[config.mk]
export PLATFORM = ihp-sg13g2
export DESIGN_NAME = alu_ctrl_mc
export DESIGN_NICKNAME = d
export VERILOG_FILES = /design/src/rtl/alu_ctrl_pkg.sv /design/src/rtl/alu_ctrl_dec.sv /design/src/rtl/alu_ctrl_mc.sv
export SDC_FILE = /design/constraint.sdc
export NUM_CORES = 1
export LEC_CHECK = 0
export BUFFER_PORTS_ARGS = -buffer_cell sg13g2_buf_2
export CAP_MARGIN = 40
export CELL_PAD_IN_SITES_DETAIL_PLACEMENT = 0
export CELL_PAD_IN_SITES_GLOBAL_PLACEMENT = 1
export CORE_AREA = 18 18 81 84
export CTS_CLUSTER_SIZE = 4
export DETAILED_ROUTE_END_ITERATION = 8
export DIE_AREA = 0 0 99 102
export GPL_ROUTABILITY_DRIVEN = 0
export GPL_TIMING_DRIVEN = 0
export PLACE_DENSITY = 0.63
export SETUP_SLACK_MARGIN = 0.02
export SYNTH_ARGS = -nofsm -noshare
export SYNTH_HDL_FRONTEND = slang
export SYNTH_HIERARCHICAL = 1
export SYNTH_SLANG_ARGS = --single-unit
[constraint.sdc]
create_clock -name CLK -period 1.3 [get_ports CLK]
set_input_delay 0.195 -clock CLK [delete_from_list [all_inputs] [get_ports CLK]]
set_output_delay 0.195 -clock CLK [all_outputs]
set_load 0.02 [all_outputs]
[src/rtl/alu_ctrl_pkg.sv]
// Shared constants for the ALU control decoder: CTRL codes, function-field
// values, AluOp classes and the multi-cycle sequencer state type.
package alu_ctrl_pkg;

  localparam logic [2:0] CTRL_ADD = 3'd0;
  localparam logic [2:0] CTRL_SUB = 3'd1;
  localparam logic [2:0] CTRL_AND = 3'd2;
  localparam logic [2:0] CTRL_OR  = 3'd3;
  localparam logic [2:0] CTRL_SLT = 3'd4;
  localparam logic [2:0] CTRL_XOR = 3'd5;
  localparam logic [2:0] CTRL_MUL = 3'd6;
  localparam logic [2:0] CTRL_DIV = 3'd7;

  localparam logic [3:0] FUN_AND = 4'b0000;
  localparam logic [3:0] FUN_OR  = 4'b0001;
  localparam logic [3:0] FUN_ADD = 4'b0010;
  localparam logic [3:0] FUN_XOR = 4'b0011;
  localparam logic [3:0] FUN_SUB = 4'b0110;
  localparam logic [3:0] FUN_SLT = 4'b0111;
  localparam logic [3:0] FUN_MUL = 4'b1000;
  localparam logic [3:0] FUN_DIV = 4'b1001;

  localparam logic [1:0] ALUOP_ADD = 2'b00;
  localparam logic [1:0] ALUOP_SUB = 2'b01;
  localparam logic [1:0] ALUOP_FUN = 2'b10;
  localparam logic [1:0] ALUOP_IMM = 2'b11;

  typedef enum logic [1:0] {
    ST_IDLE = 2'd0,
    ST_RUN  = 2'd1,
    ST_DONE = 2'd2
  } mc_state_t;

endpackage

[src/rtl/alu_ctrl_dec.sv]
// Combinational decode of {AluOp, AluFun} into an ALU control code, an
// illegal flag, and multi-cycle classification (lat_sel: 0 = MUL, 1 = DIV).
module alu_ctrl_dec
  import alu_ctrl_pkg::*;
#(
  parameter int FUN_W = 4
) (
  input  logic [1:0]       alu_op,
  input  logic [FUN_W-1:0] alu_fun,
  output logic [2:0]       ctrl,
  output logic             illegal,
  output logic             is_mc,
  output logic             lat_sel
);

  // Padding lets the upper-bit check and the 4-bit field work for any FUN_W.
  logic [FUN_W+3:0] fun_ext;
  logic [3:0]       fun4;
  logic             upper_nz;

  assign fun_ext  = {4'b0000, alu_fun};
  assign fun4     = fun_ext[3:0];
  assign upper_nz = |(fun_ext >> 4);

  always_comb begin
    ctrl    = CTRL_ADD;
    illegal = 1'b0;
    is_mc   = 1'b0;
    lat_sel = 1'b0;
    case (alu_op)
      ALUOP_ADD: ctrl = CTRL_ADD;
      ALUOP_SUB: ctrl = CTRL_SUB;
      ALUOP_FUN: begin
        if (upper_nz) begin
          illegal = 1'b1;
        end else begin
          case (fun4)
            FUN_AND: ctrl = CTRL_AND;
            FUN_OR:  ctrl = CTRL_OR;
            FUN_ADD: ctrl = CTRL_ADD;
            FUN_XOR: ctrl = CTRL_XOR;
            FUN_SUB: ctrl = CTRL_SUB;
            FUN_SLT: ctrl = CTRL_SLT;
            FUN_MUL: begin ctrl = CTRL_MUL; is_mc = 1'b1; end
            FUN_DIV: begin ctrl = CTRL_DIV; is_mc = 1'b1; lat_sel = 1'b1; end
            default: illegal = 1'b1;
          endcase
        end
      end
      default: begin
        case (fun4[1:0])
          2'b00:   ctrl = CTRL_AND;
          2'b01:   ctrl = CTRL_OR;
          2'b10:   ctrl = CTRL_XOR;
          default: ctrl = CTRL_SLT;
        endcase
      end
    endcase
  end

endmodule

[src/rtl/alu_ctrl_mc.sv]
// Registered ALU control decode at ID/EX with a MUL/DIV occupancy sequencer
// that raises a stall request for the op's latency.
//   state | meaning
//   IDLE  | no multi-cycle op in EX
//   RUN   | MUL/DIV executing, mc_busy asserted, counter running down
//   DONE  | final EX cycle of MUL/DIV, mc_done asserted, new capture allowed
module alu_ctrl_mc
  import alu_ctrl_pkg::*;
#(
  parameter int FUN_W   = 4,
  parameter int CTRL_W  = 3,
  parameter int MUL_LAT = 3,
  parameter int DIV_LAT = 8
) (
  input  logic              CLK,
  input  logic              RST,
  input  logic [1:0]        AluOp,
  input  logic [FUN_W-1:0]  AluFun,
  input  logic              in_valid,
  input  logic              flush,
  input  logic              ex_stall,
  output logic [CTRL_W-1:0] CTRL_OP,
  output logic              ctrl_valid,
  output logic              illegal,
  output logic              mc_busy,
  output logic              mc_done
);

  localparam int MAX_LAT = (MUL_LAT > DIV_LAT) ? MUL_LAT : DIV_LAT;
  localparam int CNT_W   = (MAX_LAT > 2) ? $clog2(MAX_LAT) : 1;
  localparam logic [CNT_W-1:0] MUL_CNT = CNT_W'(MUL_LAT - 2);
  localparam logic [CNT_W-1:0] DIV_CNT = CNT_W'(DIV_LAT - 2);

  logic [2:0]       dec_ctrl;
  logic             dec_illegal;
  logic             dec_is_mc;
  logic             dec_lat_sel;
  mc_state_t        state, state_nxt;
  logic [CNT_W-1:0] cnt, cnt_nxt;
  logic             capture;
  logic             start;
  logic [CNT_W-1:0] load_cnt;
  logic             load_done;

  alu_ctrl_dec #(.FUN_W(FUN_W)) u_dec (
    .alu_op  (AluOp),
    .alu_fun (AluFun),
    .ctrl    (dec_ctrl),
    .illegal (dec_illegal),
    .is_mc   (dec_is_mc),
    .lat_sel (dec_lat_sel)
  );

  assign capture   = in_valid & (state != ST_RUN) & ~ex_stall;
  assign start     = capture & dec_is_mc & ~dec_illegal;
  assign load_cnt  = dec_lat_sel ? DIV_CNT : MUL_CNT;
  // A two-cycle op has no RUN phase: straight to DONE.
  assign load_done = dec_lat_sel ? (DIV_LAT == 2) : (MUL_LAT == 2);

  always_ff @(posedge CLK or negedge RST) begin
    if (!RST) begin
      state <= ST_IDLE;
      cnt   <= '0;
    end else begin
      state <= state_nxt;
      cnt   <= cnt_nxt;
    end
  end

  always_comb begin
    state_nxt = state;
    cnt_nxt   = cnt;
    if (flush) begin
      state_nxt = ST_IDLE;
      cnt_nxt   = '0;
    end else if (!ex_stall) begin
      case (state)
        ST_RUN: begin
          if (cnt == '0) state_nxt = ST_DONE;
          else           cnt_nxt   = cnt - 1'b1;
        end
        default: begin
          if (start) begin
            state_nxt = load_done ? ST_DONE : ST_RUN;
            cnt_nxt   = load_done ? '0 : load_cnt;
          end else begin
            state_nxt = ST_IDLE;
          end
        end
      endcase
    end
  end

  always_comb begin
    mc_busy = (state == ST_RUN);
    mc_done = (state == ST_DONE);
  end

  // CTRL_OP holds through a multi-cycle op because capture is blocked in RUN.
  always_ff @(posedge CLK or negedge RST) begin
    if (!RST) begin
      CTRL_OP    <= '0;
      ctrl_valid <= 1'b0;
      illegal    <= 1'b0;
    end else if (flush) begin
      ctrl_valid <= 1'b0;
      illegal    <= 1'b0;
    end else if (!ex_stall) begin
      if (capture) begin
        CTRL_OP    <= CTRL_W'(dec_ctrl);
        ctrl_valid <= 1'b1;
        illegal    <= dec_illegal;
      end else if (state != ST_RUN) begin
        ctrl_valid <= 1'b0;
        illegal    <= 1'b0;
      end
    end
  end

endmodule

Word level (Yosys, flattened, before mapping)
Cells that the tools add are included.
{"block": "totals", "reg_bits": 10, "output_inout_bits": 7}
{"block": "classes", "add_sub_neg": 1, "eq_ne": 17, "n_mux": 27, "bitwise": 7, "reduce_logical": 12}
{"cell": "$pmux W3 S7", "count": 1}
{"cell": "$mux W3", "count": 6}
{"cell": "$pmux W3 S3", "count": 2}
{"cell": "$mux W1", "count": 14}
{"cell": "$eq A4 B2 Y1 const B", "count": 2}
{"cell": "$eq A4 B3 Y1 const B", "count": 2}
{"cell": "$eq A4 B4 Y1 const B", "count": 2}
{"cell": "$mux W2", "count": 4}
{"cell": "$reduce_or A8 Y1", "count": 1}
{"cell": "$eq A2 B1 Y1 const B", "count": 3}
{"cell": "$eq A2 B2 Y1 const B", "count": 3}
{"cell": "$reduce_and A3 Y1", "count": 2}
{"cell": "$reduce_bool A3 Y1", "count": 2}
{"cell": "$and A1 B1 Y1", "count": 4}
{"cell": "$eq A4 B1 Y1 const B", "count": 1}
{"cell": "$logic_not A2 Y1", "count": 2}
{"cell": "$logic_not A4 Y1", "count": 1}
{"cell": "$reduce_and A2 Y1", "count": 2}
{"cell": "$logic_not A3 Y1", "count": 1}
{"cell": "$ne A3 B2 Y1 const B", "count": 1}
{"cell": "$ne A3 B3 Y1 const B", "count": 1}
{"cell": "$not A1 Y1", "count": 3}
{"cell": "$sub A3 B1 Y3 const B", "count": 1}
{"cell": "$ne A2 B1 Y1 const B", "count": 1}
{"cell": "other kinds (2)", "count": 2}

Depth between registers and ports, before layout
Gate-level depths: netlist of the first run.
{"block": "depth", "ltp_word": 10, "mapped_depth": 7}

Hierarchy
The synthesis of the first run kept the hierarchy.
{"module": "alu_ctrl_mc", "instances": 1, "cells_per_inst": 58, "area_per_inst_um2": 979.7}
{"module": "alu_ctrl_dec", "instances": 1, "cells_per_inst": 22, "area_per_inst_um2": 217.7}

Worst setup path after synthesis of the first run
OpenSTA, ideal clock, no wires.
{"block": "synth_timing", "path_kind": "input-to-reg", "start": "in AluOp[0]", "end": "reg cnt[1]", "setup_ns": 0.139, "t_arrival_ns": 0.914, "t_required_ns": 1.161, "path_slack_ns": 0.247, "cell_stages": 7, "n_path_buf": 1, "cell_sequence": "buf_8 -> or4_1 -> nor3_2 -> nand2b_1 -> a22oi_1 -> a21oi_1 -> nor4_1"}
{"block": "synth_between", "elab_chain_len": 7, "elab_cells_between_ends": 14, "cone_classes": "1 x eq/ne; 8 x mux; 3 x bitwise; 2 x reduce/logical"}
{"item": "from (decl)", "line_no": "alu_ctrl_mc.sv:17", "text": "input logic [1:0] AluOp,"}
{"item": "$eq A2 B2 Y1", "line_no": "alu_ctrl_dec.sv:30", "text": "case (alu_op)"}
{"item": "$mux W1", "line_no": "alu_ctrl_dec.sv:30"}
{"item": "named net dec_lat_sel", "line_no": "alu_ctrl_mc.sv:37", "text": "logic dec_lat_sel;"}
{"item": "$mux W3", "line_no": "alu_ctrl_mc.sv:56", "text": "assign load_cnt = dec_lat_sel ? DIV_CNT : MUL_CNT;"}
{"item": "$mux W3", "line_no": "alu_ctrl_mc.sv:83", "text": "if (start) begin"}
{"item": "$mux W3", "line_no": "alu_ctrl_mc.sv:77", "text": "case (state)"}
{"item": "$mux W3", "line_no": "alu_ctrl_mc.sv:76", "text": "end else if (!ex_stall) begin"}
{"item": "$mux W3", "line_no": "alu_ctrl_mc.sv:73", "text": "if (flush) begin"}
{"item": "to (signal assigned)", "line_no": "alu_ctrl_mc.sv:66", "text": "cnt <= cnt_nxt;"}
{"item": "to (decl)", "line_no": "alu_ctrl_mc.sv:39", "text": "logic [CNT_W-1:0] cnt, cnt_nxt;"}
The timed path passes the listed nets, and every way through them passes these cells. The select of a mux whose other input is x is not followed.
A chain may end at the register's enable or synchronous reset.

Final worst setup path of the first run
Same ends and word-level chain as after synthesis.

==> results of run 1 <==
==> worst reg2reg max path: stages (launching register included) <==
cell and delay, ns:
dfrbpq_1 0.21, nand2b_2 0.18, inv_4 0.05, buf_1 0.17, or3_1 0.16, mux2_1 0.18
nor2b_2 0.04
==> layer usage <==
layer | wire, um | share of wire [%]
Metal2 | 1320 | 54
Metal5 | 0 | 0
Metal4 | 32 | 1.3
Metal3 | 1100 | 45
==> cell type report <==
class | count | area, sq um
inverter | 8 | 49.0
buffer | 2 | 30.8
fill | 281 | 2600
clock buffer | 3 | 27.2
sequential | 10 | 490
timing repair buffer | 21 | 181
multi-input combinational | 60 | 628
==> power by group through the flow <==
| stage | registers [mW] | logic [mW] | clock network (mW) |
|---|---|---|---|
| after floorplan | 0.458 | 0.0346 | 0 |
| after global placement | 0.449 | 0.0837 | 0 |
| after detailed placement | 0.450 | 0.0869 | 0 |
| after CTS | 0.443 | 0.0870 | 0.110 |
| after global routing | 0.444 | 0.0960 | 0.123 |
| final | 0.443 | 0.0864 | 0.106 |
==> flip-flops by register name (all words and copies together) (netlist names) <==
register and cells:
CTRL_OP 3, ctrl_valid 1, illegal 1, cnt 3
state 2
==> path summary, 6_finish.rpt <==
path / start / end / slack [ns] / depth (start not counted)
setup / recovery: AluOp[0] / cnt[1] / 0.17 / 8
hold / removal: flush / ctrl_valid / 0.16 / 2
setup reg to reg: state[1] / cnt[2] / 0.21 / 6
hold reg to reg: illegal / illegal / 0.31 / 2
max in group asynchronous: RST / CTRL_OP[1] / 0.79 / 2
min in group asynchronous: RST / illegal / 0.23 / 1
==> cells by family after synthesis <==
| group | share of synthesized area (%) |
|---|---|
| AND/OR/NAND/NOR | 28.9 |
| AO/OA/AOI/OAI | 17.4 |
| flip-flops | 40.9 |
| buffers and inverters | 6.67 |
| multiplexers | 6.06 |
==> through the flow <==
stage	cell area [sq um]	total power [mW]	util [%]	hold WS, ns	setup slack [ns]
floorplan	1200	0.493	-	0.248	0.247
global placement	1340	0.533	33.5	0.293	0.0507
detailed placement	1380	0.537	34.4	0.297	0.0193
CTS	1410	0.640	35.1	0.151	0.188
global route	1410	0.663	35.1	0.146	0.0994
finish	1410	0.635	35.1	0.158	0.172
==> cells in the final DEF (no fill, tap or decap), types with 3 or more instances in the layout <==
master,n
a21oi_1,11
buf_1,6
buf_2,19
dfrbpq_1,10
inv_1,7
mux2_1,4
nand2b_1,4
nor2_1,7
nor2b_1,3
nor3_1,4
nor4_1,4
o21ai_1,8
==> flow_summary.toml, run 1 <==
[clock_tree]
postCtsSetupBuffers = 0
ctsRootBufferMaster = "buf_2"
clk_latency_ns = 0.16
cts_sinks = 10
cts_made_buffers = 3
cts_tree = "built"
clkTransAtPathRegs_ns = 0.06
htreeDepth = 1
postCtsHoldBufs = 0
cts_buffer_depth = 2
cts_resized = 0

[routing]
antenna_left = 0
vias_per_cell = 6.26
routed-via-count = 651
drt_pass1_iterations = 4
drcViolationCount = 0
totalWireLength_um = 2460
drtIter0Drc = 71
wl_per_cell_um = 23.6

[global_routing]
gr-usage-all-layers_pct = 3.70
busiest_layer = "Metal2"
use_metal2_pct = 9.40
grt_pass1_wl_um = 4050
grt_max_degree = 9
grt_overflow = 0
grt_use_metal4_pct = 0
metal3_usage_pct = 5.76
grt_pass1_vias = 700
antenna_found_initial = 0

[layout]
fin_cells = 104
diodes = 0
drive_above_1_share_pct = 25.0
fin_nets = 117
syn_to_final_growth_pct = 17.4

[power_and_ir_drop]
vdd_drop_max_uv = 1390
p_int_mw = 0.522
p_leak_nw = 165
swShare_pct = 17.9
p_seq_share_pct = 69.7
p_sw_mw = 0.114
p_comb_share_pct = 13.6
clockPowerShare_pct = 16.7
p_per_area_nw_per_um2 = 452

[logic_synthesis]
ys_ff_latch = 10
yosys-top-cells-area = "dfrbpq_1 (41%), a21oi_1 (8.3%), mux2_1 (6.1%)"
synth_ff_type = "dfrbpq_1"
syn_area_sq_um = 1200
syn_area_per_cell_sq_um = 15.0
synth_cells = 80
syn_nets = 91
yosysTopAreaCellShare_pct = 40.9
ys_seq_area_share_pct = 40.9
yosysTopAreaCell = "dfrbpq_1"
yosys.cell_count.top_type = "a21oi_1"
synth_warnings = 4
synth_common_cells = "a21oi_1 (11), dfrbpq_1 (10), o21ai_1 (8), inv_1 (7), nor2_1 (7)"
synthDistinctLibCells = 25

[timing]
fin_crit_sh_pct = 86.8
fin_crit_ns = 1.13
tns_ns = 0
setup_violations = 0
relSlewSlack_pct = 91.3
drv_fanout = 0
worstMarginPinSlew_ns = 0.217
max_clock_freq_mhz = 887
clock_skew_ns = 0.00224
final_hold_viol_count = 0
rsz0062_at_grt = "false"
final-max-slew-violation-count = 0

[setup_path]
critPathMaxFanout = 8
critPathKind = "in -> reg"
cp.arrival_ns = 1.15
worst_setup_path_end_kind = "flip-flop"
start_kind = "input port"
slowest_delay_ns = 0.25
crit_buf_inv = 2
required_ns = 1.33
crit_path_cell_trace = "buf_8 -> buf_1 -> or4_1 -> nor3_2 -> nand2b_1 -> a22oi_1 -> a21oi_1 -> nor4_1"
crit_path_top_delay_cell = "or4_1"
critical-path-top-delay-family = "simple AND/OR/NAND/NOR gates"

[place]
port_buffers = 16
hpwl_um = 2010
placed_cells = 101

[floorplanning]
die_area_sq_um = 10100
ioPinCount = 18
fp.dieH_um = 102
chipWidth_um = 99
num_rows = 17
num_tap_cells = 0
fp.coreArea_sq_um = 4010
start_util_pct = 29.9

[status]
status = "finished clean"

[hold_path]
hp-class = "in -> reg"

[flow_run]
cap_viol_max_count = 0
Note: power is estimated with default switching activity, not from simulation.
==> inputs of run 2 (changes only) <==
--- a/config.mk
+++ b/config.mk
@@ -5,17 +5,19 @@
 export SDC_FILE = /design/constraint.sdc
 export NUM_CORES = 1
 export LEC_CHECK = 0
+export ABC_AREA = 1
 export BUFFER_PORTS_ARGS = -buffer_cell sg13g2_buf_2
 export CAP_MARGIN = 40
 export CELL_PAD_IN_SITES_DETAIL_PLACEMENT = 0
 export CELL_PAD_IN_SITES_GLOBAL_PLACEMENT = 1
 export CORE_AREA = 18 18 81 84
+export CTS_BUF_LIST = sg13g2_buf_16
 export CTS_CLUSTER_SIZE = 4
 export DETAILED_ROUTE_END_ITERATION = 8
 export DIE_AREA = 0 0 99 102
 export GPL_ROUTABILITY_DRIVEN = 0
 export GPL_TIMING_DRIVEN = 0
-export PLACE_DENSITY = 0.63
+export PLACE_DENSITY = 0.65
 export SETUP_SLACK_MARGIN = 0.02
 export SYNTH_ARGS = -nofsm -noshare
 export SYNTH_HDL_FRONTEND = slang
==> run 2 against run 1 <==
Synthesized cell count is 19% higher. Maximum frequency increased by 25%. Sequential share of layout area shrank 2.5 points. Non-clock buffer count fell by 5. Critical path depth increased by 2. Critical endpoint is now cnt[2].
==> flow_summary.toml, run 2 <==
[status]
status = "finished clean"

[logic_synthesis]
synth_ff_type = "dfrbpq_1"
syn_area_per_cell_sq_um = 12.8
synthDistinctLibCells = 17
synth_common_cells = "nand2_1 (28), nand3_1 (14), inv_1 (12), dfrbpq_1 (10), nor2_1 (6)"
yosys-top-cells-area = "dfrbpq_1 (40%), nand2_1 (17%), nand3_1 (10%)"
ys_seq_area_share_pct = 40.2
ys_ff_latch = 10
yosysTopAreaCell = "dfrbpq_1"
yosysTopAreaCellShare_pct = 40.2
synth_cells = 95
syn_area_sq_um = 1220
synth_warnings = 4
yosys.cell_count.top_type = "nand2_1"
syn_nets = 106

[routing]
drtIter0Drc = 49
dr_wl_metal3_um = 1150
antenna_left = 0
drt_pass1_iterations = 4
totalWireLength_um = 2370
routed-via-count = 632
drcViolationCount = 0
wl_metal2_um = 1180
wl_per_cell_um = 20.4
vias_per_cell = 5.45
wl_metal4_um = 31

[power_and_ir_drop]
p_leak_nw = 159
p_per_area_nw_per_um2 = 660
total_power_mw = 1.00
vdd_drop_max_uv = 7470

[layout]
utilization_pct = 37.8
syn_to_final_growth_pct = 24.4
final_cell_mix = "nand2_1 (28), buf_2 (17), nand3_1 (14)"
fin_area_sq_um = 1520
diodes = 0
largestRegisters = "CTRL_OP (3), cnt (3), state (2)"
final_common_cell = "nand2_1"
fin_nets = 129
fin_cells = 116
drive_above_1_share_pct = 30.2

[setup_path]
critPathKind = "in -> reg"
worst_setup_path_end_kind = "flip-flop"
required_ns = 1.30
crit_path_cell_trace = "buf_2 -> inv_4 -> nor2_2 -> nand3_1 -> inv_1 -> nand3_1 -> nand2_2 -> nand2_1 -> nand2_1 -> nand2_1"
cp.arrival_ns = 0.90
crit_top_cell = "nand2_1"
crit_path_top_delay_cell = "nand3_1"
critPathMaxFanout = 5
regToRegSetupSlack_ns = 0.50
start_kind = "input port"
slowest_delay_ns = 0.12

[timing]
setup_slack_ns = 0.398
max_clock_freq_mhz = 1110
relSlewSlack_pct = 90.0
fin_crit_sh_pct = 69.4
finalHoldWorstSlack_ns = 0.266
final-max-slew-violation-count = 0
rsz0062_at_grt = "false"
fin_crit_ns = 0.902
setup_violations = 0
tns_ns = 0
clock_skew_ns = 0.000864
final_hold_viol_count = 0
worstMarginPinSlew_ns = 0.251
drv_fanout = 0

[floorplanning]
die_area_sq_um = 10100
ioPinCount = 18
start_util_pct = 30.4
num_tap_cells = 0
chipWidth_um = 99
fp.dieH_um = 102
num_rows = 17
fp.coreArea_sq_um = 4010

[clock_tree]
cts_sinks = 10
cts_made_buffers = 3
postCtsSetupBuffers = 0
clk_latency_ns = 0.12
cts_buffer_depth = 2
clkTransAtPathRegs_ns = 0.02
ctsRootBufferMaster = "buf_16"
cts_resized = 0
htreeDepth = 1
cts_tree = "built"
postCtsHoldBufs = 0

[place]
dpl_worst_slack_ns = 0.275
port_buffers = 17
placed_cells = 113
dpl_cell_area_sq_um = 1380
hpwl_um = 1900

[hold_path]
hp-class = "in -> async"

[flow_run]
cap_viol_max_count = 0

[global_routing]
grt_max_degree = 9
grt_pass1_wl_um = 3800
antenna_found_initial = 0
grt_overflow = 0
gr-usage-all-layers_pct = 3.61
grt_pass1_vias = 652
-- run 2: changes by cell type in the layout (fill, tap and decap cells not counted), moves of 6 or more --
cell / delta
nand3_1: +12
nand2_1: +26
a21oi_1: -9
o21ai_1: -6
-- run 2: report_power, final --
group	switching (mW)	internal [mW]
clock network	0.101	0.335
logic	0.0624	0.0435
registers	0.00983	0.447
total	0.174	0.826
-- run 2: critical path: cells and delay by family --
kind                   cells  cell delay [ns]
buffers and inverters      3             0.17
and+or+nand+nor            7             0.53
-- run 2: cell type report --
class	instances	area (sq um)
fill	287	2490
multi-input combinational	69	626
sequential	10	490
timing repair buffer	18	161
clock buffer	3	136
inverter	16	102
-- run 2: metal layers --
layer   track usage (%)  vias up  share of wire, %
Metal1                -      349                 -
Metal2             8.42      277                50
Metal3             6.21        6                49
Metal4                0        0               1.3
Metal5                0        -                 0
-- run 2: final timing paths --
| path | endpoint | depth (start not counted) | from |
|---|---|---|---|
| setup / recovery | cnt[2] | 10 | AluOp[1] |
| hold / removal | state[1] | 1 | RST |
| setup reg to reg | cnt[1] | 6 | state[0] |
| hold reg to reg | illegal | 2 | illegal |
| max in group asynchronous | CTRL_OP[0] | 2 | RST |
| min in group CLK | illegal | 2 | illegal |
-- run 2: kinds of logic (layout without fill, tap and decap cells) --
logic type / after synthesis / count (layout) / share of synthesized area, %
DFF: 10 / 10 / 40.2
xor gates and xnor gates: 1 / 1 / 1.19
buffers and inverters: 16 / 37 / 8.35
and+or+nand+nor: 60 / 60 / 41.6
muxes: 3 / 3 / 4.47
AOI/OAI and AO/OA: 5 / 5 / 4.17
==> inputs of run 3 (changes only) <==
--- a/config.mk
+++ b/config.mk
@@ -5,7 +5,7 @@
 export SDC_FILE = /design/constraint.sdc
 export NUM_CORES = 1
 export LEC_CHECK = 0
-export ABC_AREA = 1
+export ABC_AREA = 0
 export BUFFER_PORTS_ARGS = -buffer_cell sg13g2_buf_2
 export CAP_MARGIN = 40
 export CELL_PAD_IN_SITES_DETAIL_PLACEMENT = 0
@@ -17,7 +17,7 @@
 export DIE_AREA = 0 0 99 102
 export GPL_ROUTABILITY_DRIVEN = 0
 export GPL_TIMING_DRIVEN = 0
-export PLACE_DENSITY = 0.65
+export PLACE_DENSITY = 0.63
 export SETUP_SLACK_MARGIN = 0.02
 export SYNTH_ARGS = -nofsm -noshare
 export SYNTH_HDL_FRONTEND = slang
==> constraint.sdc (replaced) <==
create_clock -name CLK -period 0.9 [get_ports CLK]
set_input_delay 0.135 -clock CLK [delete_from_list [all_inputs] [get_ports CLK]]
set_output_delay 0.135 -clock CLK [all_outputs]
set_load 0.02 [all_outputs]
==> run 3 against run 2 <==
The run now ends with negative setup slack unresolved. Sequential power grew 41%. Clock skew is essentially flat. Combinational power grew 60%. Global-route usage grew 0.43 points. Largest power group unchanged. Critical path depth shrank 2. Sequential share of layout area shrank 6.1 points. Setup slack lost 0.47 ns. Power grew 43%. Highest routed layer unchanged.
==> flow_summary.toml, run 3 (same netlist as run 1, synthesis figures left out) <==
[routing]
vias_per_cell = 5.99
totalWireLength_um = 2880
drtIter0Drc = 35
wl_per_cell_um = 23.8
routed-via-count = 725
antenna_left = 0
drcViolationCount = 0
drt_pass1_iterations = 4

[power_and_ir_drop]
p_leak_nw = 147
vdd_drop_max_uv = 877
p_per_area_nw_per_um2 = 766

[layout]
fin_area_sq_um = 1870
largestRegisters = "CTRL_OP (3), cnt (3), state (2)"
final_common_cell = "buf_1"
syn_to_final_growth_pct = 56.2
utilization_pct = 46.7
diodes = 0
fin_nets = 134
drive_above_1_share_pct = 33.9
n_fill_cell = 247
final_cell_mix = "buf_1 (19), buf_2 (14), dfrbpq_1 (9)"

[timing]
worstMarginPinSlew_ns = 0.228
finalHoldWorstSlack_ns = 0.152
fin_crit_ns = 0.971
max_clock_freq_mhz = 1030
tns_ns = -0.164
final-max-slew-violation-count = 0
clock_skew_ns = 0.00126
final_hold_viol_count = 0
setup_violations = 4
setup_slack_ns = -0.0714
fin_crit_sh_pct = 108
rsz0062_at_grt = "true"
drv_fanout = 0
relSlewSlack_pct = 90.9

[setup_path]
crit_buf_inv = 2
slowest_delay_ns = 0.17
required_ns = 0.88
crit_path_top_delay_cell = "or4_1"
crit_top_cell = "buf_16"
critPathKind = "in -> reg"
crit_path_cell_trace = "buf_16 -> buf_16 -> or4_1 -> nor3_2 -> nand2b_1 -> a22oi_1 -> a21oi_2 -> nor4_2"
cp.arrival_ns = 0.95
worst_setup_path_end_kind = "flip-flop"
critical-path-top-delay-family = "simple AND/OR/NAND/NOR gates"
critPathMaxFanout = 8
start_kind = "input port"

[global_routing]
grt_max_degree = 9
antenna_found_initial = 0
grt_pass1_wl_um = 4470
grt_pass1_vias = 741
gr-usage-all-layers_pct = 4.04
grt_overflow = 0

[hold_path]
hp-class = "in -> reg"

[clock_tree]
htreeDepth = 1
cts_sinks = 10
ctsRootBufferMaster = "buf_16"
cts_made_buffers = 3
cts_tree = "built"
clk_latency_ns = 0.12
clkTransAtPathRegs_ns = 0.02
cts_buffer_depth = 2

[floorplanning]
start_util_pct = 29.9
chipWidth_um = 99
die_area_sq_um = 10100
ioPinCount = 18
num_rows = 17
fp.dieH_um = 102
num_tap_cells = 0
fp.coreArea_sq_um = 4010

[status]
violations = "negative setup slack"
status = "finished, violations left"

[place]
dpl_worst_slack_ns = -0.332
hpwl_um = 1990
port_buffers = 16
dpl_cell_area_sq_um = 1410

[flow_run]
cap_viol_max_count = 0
-- run 3: cell types whose count changed in the layout (fill, tap and decap cells not counted), sizes merged, moves of 5 or more --
| cell | change |
|---|---|
| a21oi | +8 |
| buf | +22 |
| inv | -8 |
| nand2 | -31 |
| nand3 | -12 |
| nor4 | +5 |
| o21ai | +6 |
-- run 3: final timing paths --
kind	from	endpoint	slack, ns	depth (start not counted)
worst max-delay path	AluOp[0]	cnt[1]	-0.07	8
worst min-delay path	flush	cnt[0]	0.15	2
worst max register to register	state[1]	cnt[2]	-0.01	6
worst min register to register	illegal	illegal	0.31	2
max in group asynchronous	RST	CTRL_OP[0]	0.40	2
min in group asynchronous	RST	illegal	0.21	1
-- run 3: metrics by stage --
step / total power, mW / cells
after floorplan: 0.716 / 80
after global placement: 0.775 / 96
after detailed placement: 0.780 / 101
after CTS: 1.44 / 118
after global routing: 1.48 / 121
final: 1.43 / 121
-- run 3: report_power, final --
part	switching, mW	internal, mW
clock	0.134	0.484
sequential	0.00858	0.636
combinational	0.0779	0.0924
-- run 3: area by class of cell --
cell class | instances | area (sq um) | share of cell area [%]
multi-input combinational | 60 | 689 | 36.9
sequential | 10 | 492 | 26.3
timing repair buffer | 38 | 446 | 23.9
clock buffer | 3 | 136 | 7.27
inverter | 8 | 54.4 | 2.91
buffer | 2 | 52.6 | 2.81
-- run 3: routing by layer --
metal | routed length [um] | GRT usage (%) | vias to the layer above
Metal3 | 1240 | 5.98 | 10
Metal1 | - | - | 379
Metal2 | 1610 | 10.6 | 336
Metal4 | 37 | 0 | 0
Metal5 | 0 | 0 | -
-- run 3: what timing repair did --
action	in CTS	in global routing
pin swaps	6	5
resized for setup	20	5
setup buffers	14	5
hold buffers	0	0
setup endpoints to repair	8	10
-- run 3: worst register-to-register path, stage by stage, from the launching register on --
cell and delay, ns:
dfrbpq_2 0.18, nand2b_2 0.13, inv_4 0.04, buf_4 0.11, or3_1 0.11, mux2_1 0.17, nor2b_2 0.04
